$ cat src/rtl/ipif_pkg.sv
// Shared types and helpers for the IPIF command initiator.
package ipif_pkg;

  typedef enum logic [1:0] {IDLE, ACCESS, RESP} ipif_state_t;

  localparam int IPIF_DATA_W = 32;

  // Chip-enable count: one block of global words plus one block per link.
  function automatic int ipif_nce(input int nlinks, input int wpl);
    return (nlinks + 1) * wpl;
  endfunction

endpackage

$ cat src/rtl/ipif_onehot_ce.sv
// Word index to one-hot chip-enable decode, with a legality flag for out-of-range indices.
module ipif_onehot_ce #(
  parameter int NCE   = 52,
  parameter int IDX_W = 7
) (
  input  logic [IDX_W-1:0] index,
  output logic [NCE-1:0]   onehot,
  output logic             index_legal
);

  always_comb begin
    index_legal = (32'(index) < 32'(NCE));
    onehot      = '0;
    if (index_legal) onehot = {{(NCE-1){1'b0}}, 1'b1} << index;
  end

endmodule

$ cat src/rtl/ipif_cmd_initiator.sv
// Single-outstanding IPIF initiator: command port in, one-hot CE access with ack timeout,
// registered response port out.
module ipif_cmd_initiator
  import ipif_pkg::*;
#(
  parameter int NLINKS         = 12,
  parameter int WORD_PER_LINK  = 4,
  parameter int NCE            = ipif_nce(NLINKS, WORD_PER_LINK),
  parameter int TIMEOUT_CYCLES = 16,
  localparam int IDX_W         = $clog2(NCE) + 1
) (
  input  logic                   clk160,
  input  logic                   IPIF_bus2ip_resetn,
  input  logic                   cmd_valid,
  output logic                   cmd_ready,
  input  logic                   cmd_write,
  input  logic [IDX_W-1:0]       cmd_index,
  input  logic [IPIF_DATA_W-1:0] cmd_data,
  output logic                   rsp_valid,
  input  logic                   rsp_ready,
  output logic [IPIF_DATA_W-1:0] rsp_data,
  output logic                   rsp_write,
  output logic                   rsp_timeout,
  output logic                   rsp_error,
  output logic [15:0]            timeout_count,
  output logic [IPIF_DATA_W-1:0] IPIF_bus2ip_data,
  output logic [NCE-1:0]         IPIF_bus2ip_wrce,
  output logic [NCE-1:0]         IPIF_bus2ip_rdce,
  input  logic [IPIF_DATA_W-1:0] IPIF_ip2bus_data,
  input  logic                   IPIF_ip2bus_wrack,
  input  logic                   IPIF_ip2bus_rdack
);

  ipif_state_t state, state_next;

  logic [NCE-1:0]         ce_onehot;
  logic                   index_legal;
  logic                   cur_write, write_d;
  logic [15:0]            wait_cnt, wait_d;
  logic                   ack, timeout_hit, accept;
  logic                   ready_d, rsp_valid_d, rsp_write_d, rsp_timeout_d, rsp_error_d;
  logic [NCE-1:0]         wrce_d, rdce_d;
  logic [IPIF_DATA_W-1:0] data_d, rsp_data_d;
  logic [15:0]            tcount_d;

  ipif_onehot_ce #(.NCE(NCE), .IDX_W(IDX_W)) u_onehot (
    .index       (cmd_index),
    .onehot      (ce_onehot),
    .index_legal (index_legal)
  );

  // Only the ack matching the latched direction completes an access.
  assign ack         = cur_write ? IPIF_ip2bus_wrack : IPIF_ip2bus_rdack;
  assign timeout_hit = (wait_cnt == 16'(TIMEOUT_CYCLES - 1));
  assign accept      = cmd_valid && cmd_ready;

  always_ff @(posedge clk160 or negedge IPIF_bus2ip_resetn) begin
    if (!IPIF_bus2ip_resetn) state <= IDLE;
    else                     state <= state_next;
  end

  always_comb begin
    state_next = state;
    case (state)
      IDLE:    if (accept) state_next = index_legal ? ACCESS : RESP;
      ACCESS:  if (ack || timeout_hit) state_next = RESP;
      RESP:    if (rsp_ready) state_next = IDLE;
      default: state_next = IDLE;
    endcase
  end

  // Next values for every registered output; ack takes priority over timeout.
  always_comb begin
    ready_d       = 1'b0;
    wrce_d        = IPIF_bus2ip_wrce;
    rdce_d        = IPIF_bus2ip_rdce;
    data_d        = IPIF_bus2ip_data;
    rsp_valid_d   = rsp_valid;
    rsp_data_d    = rsp_data;
    rsp_write_d   = rsp_write;
    rsp_timeout_d = rsp_timeout;
    rsp_error_d   = rsp_error;
    tcount_d      = timeout_count;
    wait_d        = wait_cnt;
    write_d       = cur_write;
    case (state)
      IDLE: begin
        ready_d = 1'b1;
        if (accept) begin
          ready_d = 1'b0;
          write_d = cmd_write;
          wait_d  = '0;
          if (index_legal) begin
            wrce_d = cmd_write ? ce_onehot : '0;
            rdce_d = cmd_write ? '0 : ce_onehot;
            data_d = cmd_data;
          end else begin
            rsp_valid_d   = 1'b1;
            rsp_data_d    = '0;
            rsp_write_d   = cmd_write;
            rsp_timeout_d = 1'b0;
            rsp_error_d   = 1'b1;
          end
        end
      end
      ACCESS: begin
        if (ack || timeout_hit) begin
          wrce_d        = '0;
          rdce_d        = '0;
          data_d        = '0;
          rsp_valid_d   = 1'b1;
          rsp_write_d   = cur_write;
          rsp_error_d   = 1'b0;
          rsp_timeout_d = !ack;
          rsp_data_d    = (ack && !cur_write) ? IPIF_ip2bus_data : '0;
          if (!ack && timeout_count != 16'hFFFF) tcount_d = timeout_count + 16'd1;
        end else begin
          wait_d = wait_cnt + 16'd1;
        end
      end
      RESP: begin
        if (rsp_ready) begin
          ready_d       = 1'b1;
          rsp_valid_d   = 1'b0;
          rsp_data_d    = '0;
          rsp_write_d   = 1'b0;
          rsp_timeout_d = 1'b0;
          rsp_error_d   = 1'b0;
        end
      end
      default: ready_d = 1'b0;
    endcase
  end

  always_ff @(posedge clk160 or negedge IPIF_bus2ip_resetn) begin
    if (!IPIF_bus2ip_resetn) begin
      cmd_ready        <= 1'b0;
      IPIF_bus2ip_wrce <= '0;
      IPIF_bus2ip_rdce <= '0;
      IPIF_bus2ip_data <= '0;
      rsp_valid        <= 1'b0;
      rsp_data         <= '0;
      rsp_write        <= 1'b0;
      rsp_timeout      <= 1'b0;
      rsp_error        <= 1'b0;
      timeout_count    <= '0;
      wait_cnt         <= '0;
      cur_write        <= 1'b0;
    end else begin
      cmd_ready        <= ready_d;
      IPIF_bus2ip_wrce <= wrce_d;
      IPIF_bus2ip_rdce <= rdce_d;
      IPIF_bus2ip_data <= data_d;
      rsp_valid        <= rsp_valid_d;
      rsp_data         <= rsp_data_d;
      rsp_write        <= rsp_write_d;
      rsp_timeout      <= rsp_timeout_d;
      rsp_error        <= rsp_error_d;
      timeout_count    <= tcount_d;
      wait_cnt         <= wait_d;
      cur_write        <= write_d;
    end
  end

endmodule

$ cat config.mk
export PLATFORM = asap7
export DESIGN_NAME = ipif_cmd_initiator
export DESIGN_NICKNAME = d
export VERILOG_FILES = /design/src/rtl/ipif_pkg.sv /design/src/rtl/ipif_onehot_ce.sv /design/src/rtl/ipif_cmd_initiator.sv
export SDC_FILE = /design/constraint.sdc
export NUM_CORES = 1
export LEC_CHECK = 0
export BUFFER_PORTS_ARGS = -buffer_cell BUFx2_ASAP7_75t_R
export CELL_PAD_IN_SITES_DETAIL_PLACEMENT = 1
export CELL_PAD_IN_SITES_GLOBAL_PLACEMENT = 1
export CORE_MARGIN = 1
export CORE_UTILIZATION = 35
export CORNER = TC
export CTS_CLUSTER_DIAMETER = 5
export CTS_CLUSTER_SIZE = 20
export DETAILED_ROUTE_END_ITERATION = 16
export PLACE_DENSITY = 0.78
export SLEW_MARGIN = 40
export SYNTH_ARGS = -nofsm -noshare
export SYNTH_HDL_FRONTEND = slang
export SYNTH_SLANG_ARGS = --single-unit
$ cat constraint.sdc
# times in ps, capacitances in fF
create_clock -name clk160 -period 430 [get_ports clk160]
set_input_delay 0 -clock clk160 [delete_from_list [all_inputs] [get_ports clk160]]
set_output_delay 0 -clock clk160 [all_outputs]
set_load 1 [all_outputs]
==> results of run 1 <==
## final timing paths
check / endpoint / cells after the start / slack (ps) / startpoint
worst max-delay path: IPIF_bus2ip_data[6] / 7 / 18 / wait_cnt[11]
worst min-delay path: IPIF_bus2ip_data[28] / 6 / 10 / cmd_data[28]
worst max register to register: IPIF_bus2ip_data[6] / 7 / 18 / wait_cnt[11]
worst min register to register: IPIF_bus2ip_rdce[38] / 1 / 56 / IPIF_bus2ip_rdce[38]
max in group asynchronous: wait_cnt[0] / 8 / 320 / IPIF_bus2ip_resetn
min in group asynchronous: IPIF_bus2ip_wrce[39] / 7 / 14 / IPIF_bus2ip_resetn
## area by class of cell
class | count | area [um^2]
Timing Repair Buffer | 657 | 49.32
Tap cell | 148 | 4.316
Multi-Input combinational cell | 463 | 48.06
Tie cell | 208 | 9.098
Clock buffer | 52 | 8.733
Inverter | 210 | 9.215
Clock inverter | 9 | 0.8602
Sequential cell | 208 | 78.85
Fill cell | 2849 | 191.8
## what timing repair did
item / CTS / global route
setup buffers: 0 / 0
endpoints found under the hold margin: 321 / 46
endpoints found under the setup margin: 0 / 1
hold buffers: 318 / 54
## metrics by stage
stage	utilization	hold WS [ps]	cell area [um^2]	setup WS, ps
floorplan	-	-21.16	150.5	109.7
detailed placement	0.4266	21.91	170.7	50.65
finish	0.5208	10.07	208.5	17.75
global placement	0.4266	19.42	170.7	57.91
CTS	0.5087	-27.26	203.6	26.27
global route	0.5208	1.195	208.5	0.6799
## sequential cells by signal, indices dropped and copies added (netlist names)
name	count
rsp_data	32
IPIF_bus2ip_data	32
IPIF_bus2ip_wrce	52
rsp_write	1
rsp_error	1
rsp_valid	1
cmd_ready	1
state	2
IPIF_bus2ip_rdce	52
rsp_timeout	1
cur_write	1
wait_cnt	16
timeout_count	16
## per-layer routing
layer / track usage / up-vias / part of all wire
M5: 0.03828 / 4 / 0.056
M3: 0.2468 / 863 / 0.52
M7: 0 / - / 0
M1: - / 4634 / -
M6: 0 / 2 / 0
M2: 0.2350 / 7244 / 0.32
M4: 0.03627 / 240 / 0.10
## cells in the mapped netlist
cell type / n
AND2x2: 12
AND3x1: 23
AND4x1: 9
AND5x1: 3
AO21x1: 32
AO221x1: 1
AO22x1: 2
AO32x1: 64
AOI211x1: 2
AOI21x1: 4
AOI221x1: 1
AOI22x1: 1
BUFx12f: 1
BUFx2: 34
BUFx3: 22
BUFx6f: 4
DFFASRHQNx1: 208
INVx1: 208
INVx2: 2
NAND2x1: 14
NOR2x1: 16
NOR3x1: 4
OA211x2: 8
OA21x2: 6
OA22x2: 1
OAI21x1: 97
OR2x2: 12
OR3x1: 113
OR3x2: 2
OR4x1: 20
OR5x1: 4
TIEHIx1: 1
XNOR2x1: 2
XNOR2x2: 8
XOR2x2: 2
## tightest hold or removal path, cell delays in order
cell,delay [ps]
BUFx2,16
BUFx2,20
BUFx2,19
BUFx2,18
AO32x1,24
BUFx2,20
## cell families (layout without fill, tap and decap cells)
group | after synthesis | count (layout) | synth area share
buffers and inverters | 271 | 928 | 0.1023
AND/OR/NAND/NOR | 232 | 232 | 0.1502
AO/OA/AOI/OAI | 219 | 219 | 0.1757
flip-flops | 208 | 208 | 0.5576
XOR/XNOR | 12 | 12 | 0.01382
other | 1 | 208 | 0.0003093
## power breakdown
part	switching (mW)	leakage [nW]	internal, mW
registers	0.0409	30.7	0.508
clock network	0.249	13.0	0.401
logic	0.389	123	0.295
total	0.679	166	1.20
## cells in the final DEF, fill, tap and decap left out, types with 3 or more instances in the layout
cell type    netlist  final
BUFx2             34    638
DFFASRHQNx1      208    208
TIEHIx1            1    208
INVx1            208    208
OR3x1            113    113
OAI21x1           97     97
AO32x1            64     64
BUFx8              0     39
AO21x1            32     32
AND3x1            23     23
OR4x1             20     20
NOR2x1            16     16
NAND2x1           14     14
AND2x2            12     12
OR2x2             12     12
BUFx3             22     11
AND4x1             9      9
OA211x2            8      8
XNOR2x2            8      8
BUFx10             0      7
OA21x2             6      6
BUFx4              0      6
BUFx6f             4      5
OR5x1              4      4
NOR3x1             4      4
AOI21x1            4      4
AND5x1             3      3
INVx6              0      3
INVx3              0      3
==> results.toml, run 1 <==
[layout]
layout.nets = 1861
instances_no_fill = 1955
synthToLayoutAreaGrowth_pct = 47.42
diodes = 0
final_layout_size_suffix_gt1_frac = 0.4272

[yosys]
synth_top_cell_area_share = 0.5576
synthTopCellsByArea = "DFFASRHQNx1, OAI21x1, OR3x1, INVx1, AO32x1"
yosys_warnings = 1
ys_seq_elements = 208
yosys.cell_types.count = 35
yosysTopAreaCell = "DFFASRHQNx1"
ys_seq_area_frac = 0.5576
synth_cells = 943
postSynthAreaPerCell_um2 = 0.1499
netlist_area_um2 = 141.4

[placed_design]
place.gp.congestion = 0.5790
dp_hpwl_um = 2699
port_buffers = 266
dp_cells = 1520

[clock_network]
cts_root_buf = "BUFx4"
cts_tree = "done"
clock-sinks = 208
clk_latency_ps = 95
numCtsBuffers = 35
cts.reportedPaths.clkPinSlew_ps = 14
clk_path_buf_depth = 3
htreeDepth = 2

[floorplan]
die_height_um = 22.10
rows = 74
die_area_um2 = 488.4
die_w_um = 22.10
start_util = 0.3532
ios = 267
design.core.area_um2 = 400.3

[worst_setup_path]
endpoint_kind = "flip-flop"
worstPathBufferInverterCount = 2
critical_path.top_delay_family = "compound AO/OA/AOI/OAI gates"
cp_cell_sequence = "AND4x1 -> NAND2x1 -> OR3x2 -> AO221x2 -> BUFx4 -> AO32x1 -> BUFx2"
worstPathMaxFanout = 47
cpPeakStageDelay_ps = 79
required_ps = 517
cp_slowest_cell = "DFFASRHQNx1"
critical_path_class = "reg2reg"
crit_arrival_ps = 499
startpoint_type = "flip-flop"

[detailed_routing]
wl_m4_um = 484
drc_errors = 0
route.m3.wl_um = 2529
vias = 12987
drt_pass1_iterations = 4
m2Wirelength_um = 1579
avgViaCountPerCell = 6.643
wl_per_cell_um = 2.488
first_iter_violations = 384
antenna_left = 0
drt-total-wl_um = 4864

[sta]
finalCritPeriodShare = 0.9587
max_freq_mhz = 2426
slew-limit-headroom = 0.4310
fin_crit_ps = 412.2
setup_viol = 0
slew_viol_final = 0
worst_slew_pin_slew_ps = 182.1
tns_ps = 0
finClkSkew_ps = 7.197
hold_viol = 0
grt_setup_unrepaired = "no"

[pwr]
leakagePower_nw = 166.4
finalPower_mw = 1.882
powerDensity_nw_per_um2 = 9031
peakVddDrop_mv = 3.399

[global_routing]
grt_max_degree = 74
grt_usage = 0.1141
grt_pass1_wl_um = 7000
grt_overflow_total = 0
grt_pass1_vias = 12245

[hold_path]
hold_class = "in2reg"

[run_status]
status = "finished clean"

[flow_run]
maxCapViolCount = 0
Power figures use the tool's default switching activity.
==> run 2, diff against run 1 <==
Settings changed: CORE_ASPECT_RATIO set to 0.6.
==> run 2 against run 1 <==
Wire length grew 5.8%. Combinational power about the same. Largest power group is now the clock network. Global-route usage is 0.16 points higher. Worst hold slack worse by 8.0 ps. Core utilization up 0.82 points. Design area grew 1.2%. Die area rose by 0.54%. Count of clock-buffer cells in the layout shrank 19.
==> results.toml, run 2 (synthesis gave the netlist of run 1 again) <==
[pwr]
p_int_mw = 1.298
leakagePower_nw = 170.1
seqPwrFrac = 0.271
p_sw_frac = 0.3668
p_switching_mw = 0.7518
finalPower_mw = 2.050
powerDensity_nw_per_um2 = 9714
p_clk_frac = 0.396
peakVddDrop_mv = 3.600
p_comb_frac = 0.333

[worst_setup_path]
crit_arrival_ps = 474
cpPeakStageDelay_ps = 59
critPathCapture = "IPIF_bus2ip_wrce[15]"
startpoint_type = "flip-flop"
r2r_setup_slack_ps = 21
critPathLaunch = "cur_write"
required_ps = 496
critical_path_class = "reg2reg"
cp_slowest_cell = "DFFASRHQNx1"
cp_cell_sequence = "AND2x2 -> AO21x1 -> BUFx2 -> NOR2x1 -> AOI221x1 -> BUFx6f -> BUFx24 -> OAI21x1"
r2r-end = "IPIF_bus2ip_wrce[15]"
r2r_start = "cur_write"
worstPathMaxFanout = 53
reg2reg_depth = 8
endpoint_kind = "flip-flop"

[layout]
fill_cells = 2863
layout.nets = 1850
reg_top3 = "IPIF_bus2ip_rdce (52), IPIF_bus2ip_wrce (52)"
layout_commonest_cell = "BUFx2"
instances_no_fill = 1936
synthToLayoutAreaGrowth_pct = 49.24
layout_common_cells = "BUFx2, DFFASRHQNx1, TIEHIx1, INVx1, OR3x1"
diodes = 0
final_layout_size_suffix_gt1_frac = 0.4228

[sta]
fin_crit_ps = 408.6
setup_viol = 0
max_freq_mhz = 2447
slew-limit-headroom = 0.5285
worst_slew_pin_slew_ps = 150.9
tns_ps = 0
slew_viol_final = 0
finalCritPeriodShare = 0.9502
hold_viol = 0
holdWs_ps = 2.099
finClkSkew_ps = 9.701

[detailed_routing]
avgViaCountPerCell = 6.949
antenna_left = 0
wl_per_cell_um = 2.657
first_iter_violations = 356
drt_pass1_iterations = 4
vias = 13454
drt-total-wl_um = 5144
m2Wirelength_um = 1750
wl_m4_um = 521
route.m3.wl_um = 2633
drc_errors = 0

[hold_path]
hold_class = "in2reg"

[clock_network]
clk_latency_ps = 95
numCtsBuffers = 28
cts_root_buf = "BUFx8"
clock-sinks = 208
clk_path_buf_depth = 3
htreeDepth = 1
cts_tree = "done"
cts.reportedPaths.clkPinSlew_ps = 16

[floorplan]
die_w_um = 27.95
die_height_um = 17.57
die_area_um2 = 491.0
ios = 267
design.core.area_um2 = 398.9
rows = 57
start_util = 0.3545

[run_status]
status = "finished clean"

[global_routing]
grt_overflow_total = 0
grt_usage = 0.1157
grt_pass1_wl_um = 7173
grt_max_degree = 81
grt_pass1_vias = 12423

[placed_design]
place.gp.congestion = 0.5744
dp_hpwl_um = 2787
dp_cells = 1515
port_buffers = 266

[flow_run]
maxCapViolCount = 0
run 2: timing repair:
action,4_1_cts,5_1_grt
hold endpoints to repair,250,29
endpoints found under the setup margin,0,2
hold buffers,314,56
setup buffers,0,0
run 2: power groups by stage:
| stage | registers, mW | clock network (mW) | logic [mW] |
|---|---|---|---|
| after floorplan | 0.543 | 0 | 0.374 |
| after global placement | 0.552 | 0 | 0.496 |
| after detailed placement | 0.554 | 0 | 0.503 |
| after CTS | 0.546 | 0.815 | 0.625 |
| after global routing | 0.558 | 0.839 | 0.706 |
| final | 0.556 | 0.812 | 0.682 |
run 2: area by class of cell:
class                      instances  area [um^2]  share of cell area
tie                              208        9.098             0.04311
inverter                         210        9.215             0.04367
sequential                       208        78.85              0.3737
clock buffer                      33        9.681             0.04588
multi-input combinational        463        48.06              0.2277
timing repair buffer             653        48.81              0.2313
clock inverter                    18        3.135             0.01486
tap                              143        4.170             0.01976
run 2: critical path: cells and delay by family (launching register included):
kind,cells,cell delay [ps]
compound gates,3,93
buf+inv,3,123
flops,1,59
simple gates,2,52
run 2: layer usage:
| layer | vias up | global-route usage | share of wire |
|---|---|---|---|
| M1 | 4608 | - | - |
| M2 | 7501 | 0.2590 | 0.34 |
| M3 | 1095 | 0.2463 | 0.51 |
| M4 | 250 | 0.03019 | 0.10 |
| M5 | 0 | 0.02811 | 0.046 |
| M6 | 0 | 0 | 0 |
| M7 | - | 0 | 0 |
run 2: worst min path at each step:
stage                               from                    to  slack [ps]  cells past startpoint
floorplan             IPIF_bus2ip_resetn   IPIF_bus2ip_data[0]         -21                      0
global placement    IPIF_ip2bus_data[18]          rsp_data[18]          27                      2
detailed placement  IPIF_ip2bus_data[18]          rsp_data[18]          27                      2
CTS                  IPIF_ip2bus_data[9]           rsp_data[9]         -24                      5
global route                cmd_data[14]  IPIF_bus2ip_data[14]          -2                      6
finish                      cmd_data[14]  IPIF_bus2ip_data[14]           2                      6
run 2: through the flow:
step                utilization  cell area [um^2]  setup WS, ps
floorplan                     -             150.5         109.7
global placement         0.4273             170.5         71.43
detailed placement       0.4284             170.9         66.22
CTS                      0.5182             206.7         52.83
global route             0.5290             211.0       -0.7293
finish                   0.5290             211.0         21.41
==> run 3, diff against run 2 <==
Settings changed: HOLD_SLACK_MARGIN set to 8.0, MAX_ROUTING_LAYER set to M5.
==> run 3 against run 2 <==
Critical path depth up 1. Wire length up 1.4%. Core utilization up 0.61 points. Die area unchanged. Critical path type unchanged. Critical endpoint is now IPIF_bus2ip_wrce[13]. Largest cell class unchanged. Largest power group unchanged.
==> results.toml, run 3 (synthesis gave the netlist of run 1 again) <==
[detailed_routing]
m2Wirelength_um = 1804
drt-total-wl_um = 5214
avgViaCountPerCell = 6.832
wl_per_cell_um = 2.644
drt_pass1_iterations = 4
antenna_left = 0
routed.top_layer = "M5"
wl_m4_um = 480
vias = 13472
route.m3.wl_um = 2663
drc_errors = 0
first_iter_violations = 317

[worst_setup_path]
critical_path_class = "reg2reg"
endpoint_kind = "flip-flop"
cpPeakStageDelay_ps = 80
critical_path.most_common_cell = "BUFx2"
r2r_start = "wait_cnt[11]"
crit_arrival_ps = 496
worstPathBufferInverterCount = 3
required_ps = 502
cp_cell_sequence = "AND4x1 -> NAND2x1 -> OR3x2 -> AO221x2 -> BUFx6f -> OR3x1 -> BUFx2 -> OAI21x1 -> BUFx2"
critical_path.top_delay_family = "simple AND/OR/NAND/NOR gates"
r2r-end = "IPIF_bus2ip_wrce[13]"
reg2reg_depth = 9
worstPathMaxFanout = 80
startpoint_type = "flip-flop"
cp_slowest_cell = "DFFASRHQNx1"
r2r_setup_slack_ps = 6

[pwr]
finalPower_mw = 2.042
peakVddDrop_mv = 5.419
powerDensity_nw_per_um2 = 9568
leakagePower_nw = 172.2

[clock_network]
clk_latency_ps = 95
cts_tree = "done"
clock-sinks = 208
clk_path_buf_depth = 3
htreeDepth = 1
cts.reportedPaths.clkPinSlew_ps = 12
numCtsBuffers = 28
cts_root_buf = "BUFx8"

[sta]
finClkSkew_ps = 10.51
slew_viol_final = 0
fin_ws_ps = 6.323
tns_ps = 0
setup_viol = 0
fin_crit_ps = 423.7
hold_viol = 0
finalCritPeriodShare = 0.9853
grt_setup_unrepaired = "no"
worst_slew_pin_slew_ps = 221.3
slew-limit-headroom = 0.3083
max_freq_mhz = 2360

[global_routing]
grt_pass1_wl_um = 7047
grt_pass1_vias = 12160
grt_usage = 0.1479
grt_overflow_total = 0
grt_max_degree = 81

[run_status]
status = "finished clean"

[layout]
diodes = 0
reg_top3 = "IPIF_bus2ip_rdce (52), IPIF_bus2ip_wrce (52)"
layout_common_cells = "BUFx2, DFFASRHQNx1, TIEHIx1, INVx1, OR3x1"
final_layout_size_suffix_gt1_frac = 0.4347
layout_commonest_cell = "BUFx2"
fill_cells = 2902
layout.nets = 1885
synthToLayoutAreaGrowth_pct = 50.96

[floorplan]
ios = 267
die_area_um2 = 491.0
rows = 57
die_height_um = 17.57
design.core.area_um2 = 398.9
die_w_um = 27.95
start_util = 0.3545

[placed_design]
place.gp.congestion = 0.6031
dp_hpwl_um = 2754
port_buffers = 266
place_ws_ps = 56.92

[hold_path]
hold_class = "in2async"

[flow_run]
maxCapViolCount = 0
-- run 3: cell types whose count changed in the layout (fill, tap and decap cells not counted), sizes merged --
cell,before,now
CKINVDC,6,7
BUF,686,721
-- run 3: worst max-delay path by stage --
stage	endpoint	slack, ps	startpoint	cells after the start
after floorplan	IPIF_bus2ip_wrce[49]	110	wait_cnt[11]	8
final	IPIF_bus2ip_wrce[13]	6	wait_cnt[11]	9
after detailed placement	IPIF_bus2ip_wrce[5]	57	state[0]	7
after global routing	IPIF_bus2ip_wrce[13]	2	wait_cnt[4]	9
after CTS	IPIF_bus2ip_wrce[13]	32	state[0]	9
after global placement	IPIF_bus2ip_wrce[14]	63	state[0]	7
-- run 3: timing repair --
item | 4_1_cts | 5_1_grt
setup buffers | 0 | 2
setup endpoints to repair | 0 | 1
hold buffers | 316 | 89
endpoints found under the hold margin | 286 | 45
-- run 3: tightest hold or removal path: stages --
cell	delay, ps
BUFx2	13
BUFx2	15
BUFx2	16
BUFx5	18
BUFx2	31
BUFx10	40
-- run 3: power by group --
group          switching [mW]  internal [mW]  total, mW
combinational           0.394          0.288      0.682
clock                   0.318          0.486      0.804
sequential             0.0483          0.508      0.557
-- run 3: metrics by stage --
step           hold WS, ps    util  std cells  cell area [um^2]
6_report             9.723  0.5351       1972             213.5
5_1_grt              9.470  0.5351       1972             213.5
4_1_cts             -25.99  0.5182       1881             206.7
3_5_place_dp         26.98  0.4280       1513             170.7
3_3_place_gp         26.00  0.4270       1510             170.3
2_1_floorplan       -21.16       -       1150             150.5
-- run 3: layer usage --
metal,vias up,track usage
M7,-,-
M6,0,-
M5,0,0.03154
M4,248,0.02646
M3,1032,0.2394
M2,7512,0.2559
M1,4680,-
-- run 3: area by class of cell --
cell class	count	area, um^2	area share
clock buffer	33	9.390	0.04399
clock inverter	19	3.455	0.01619
inverter	210	9.215	0.04317
multi-input combinational	463	48.11	0.2254
sequential	208	78.85	0.3694
tap	143	4.170	0.01954
tie	208	9.098	0.04262
timing repair buffer	688	51.16	0.2397
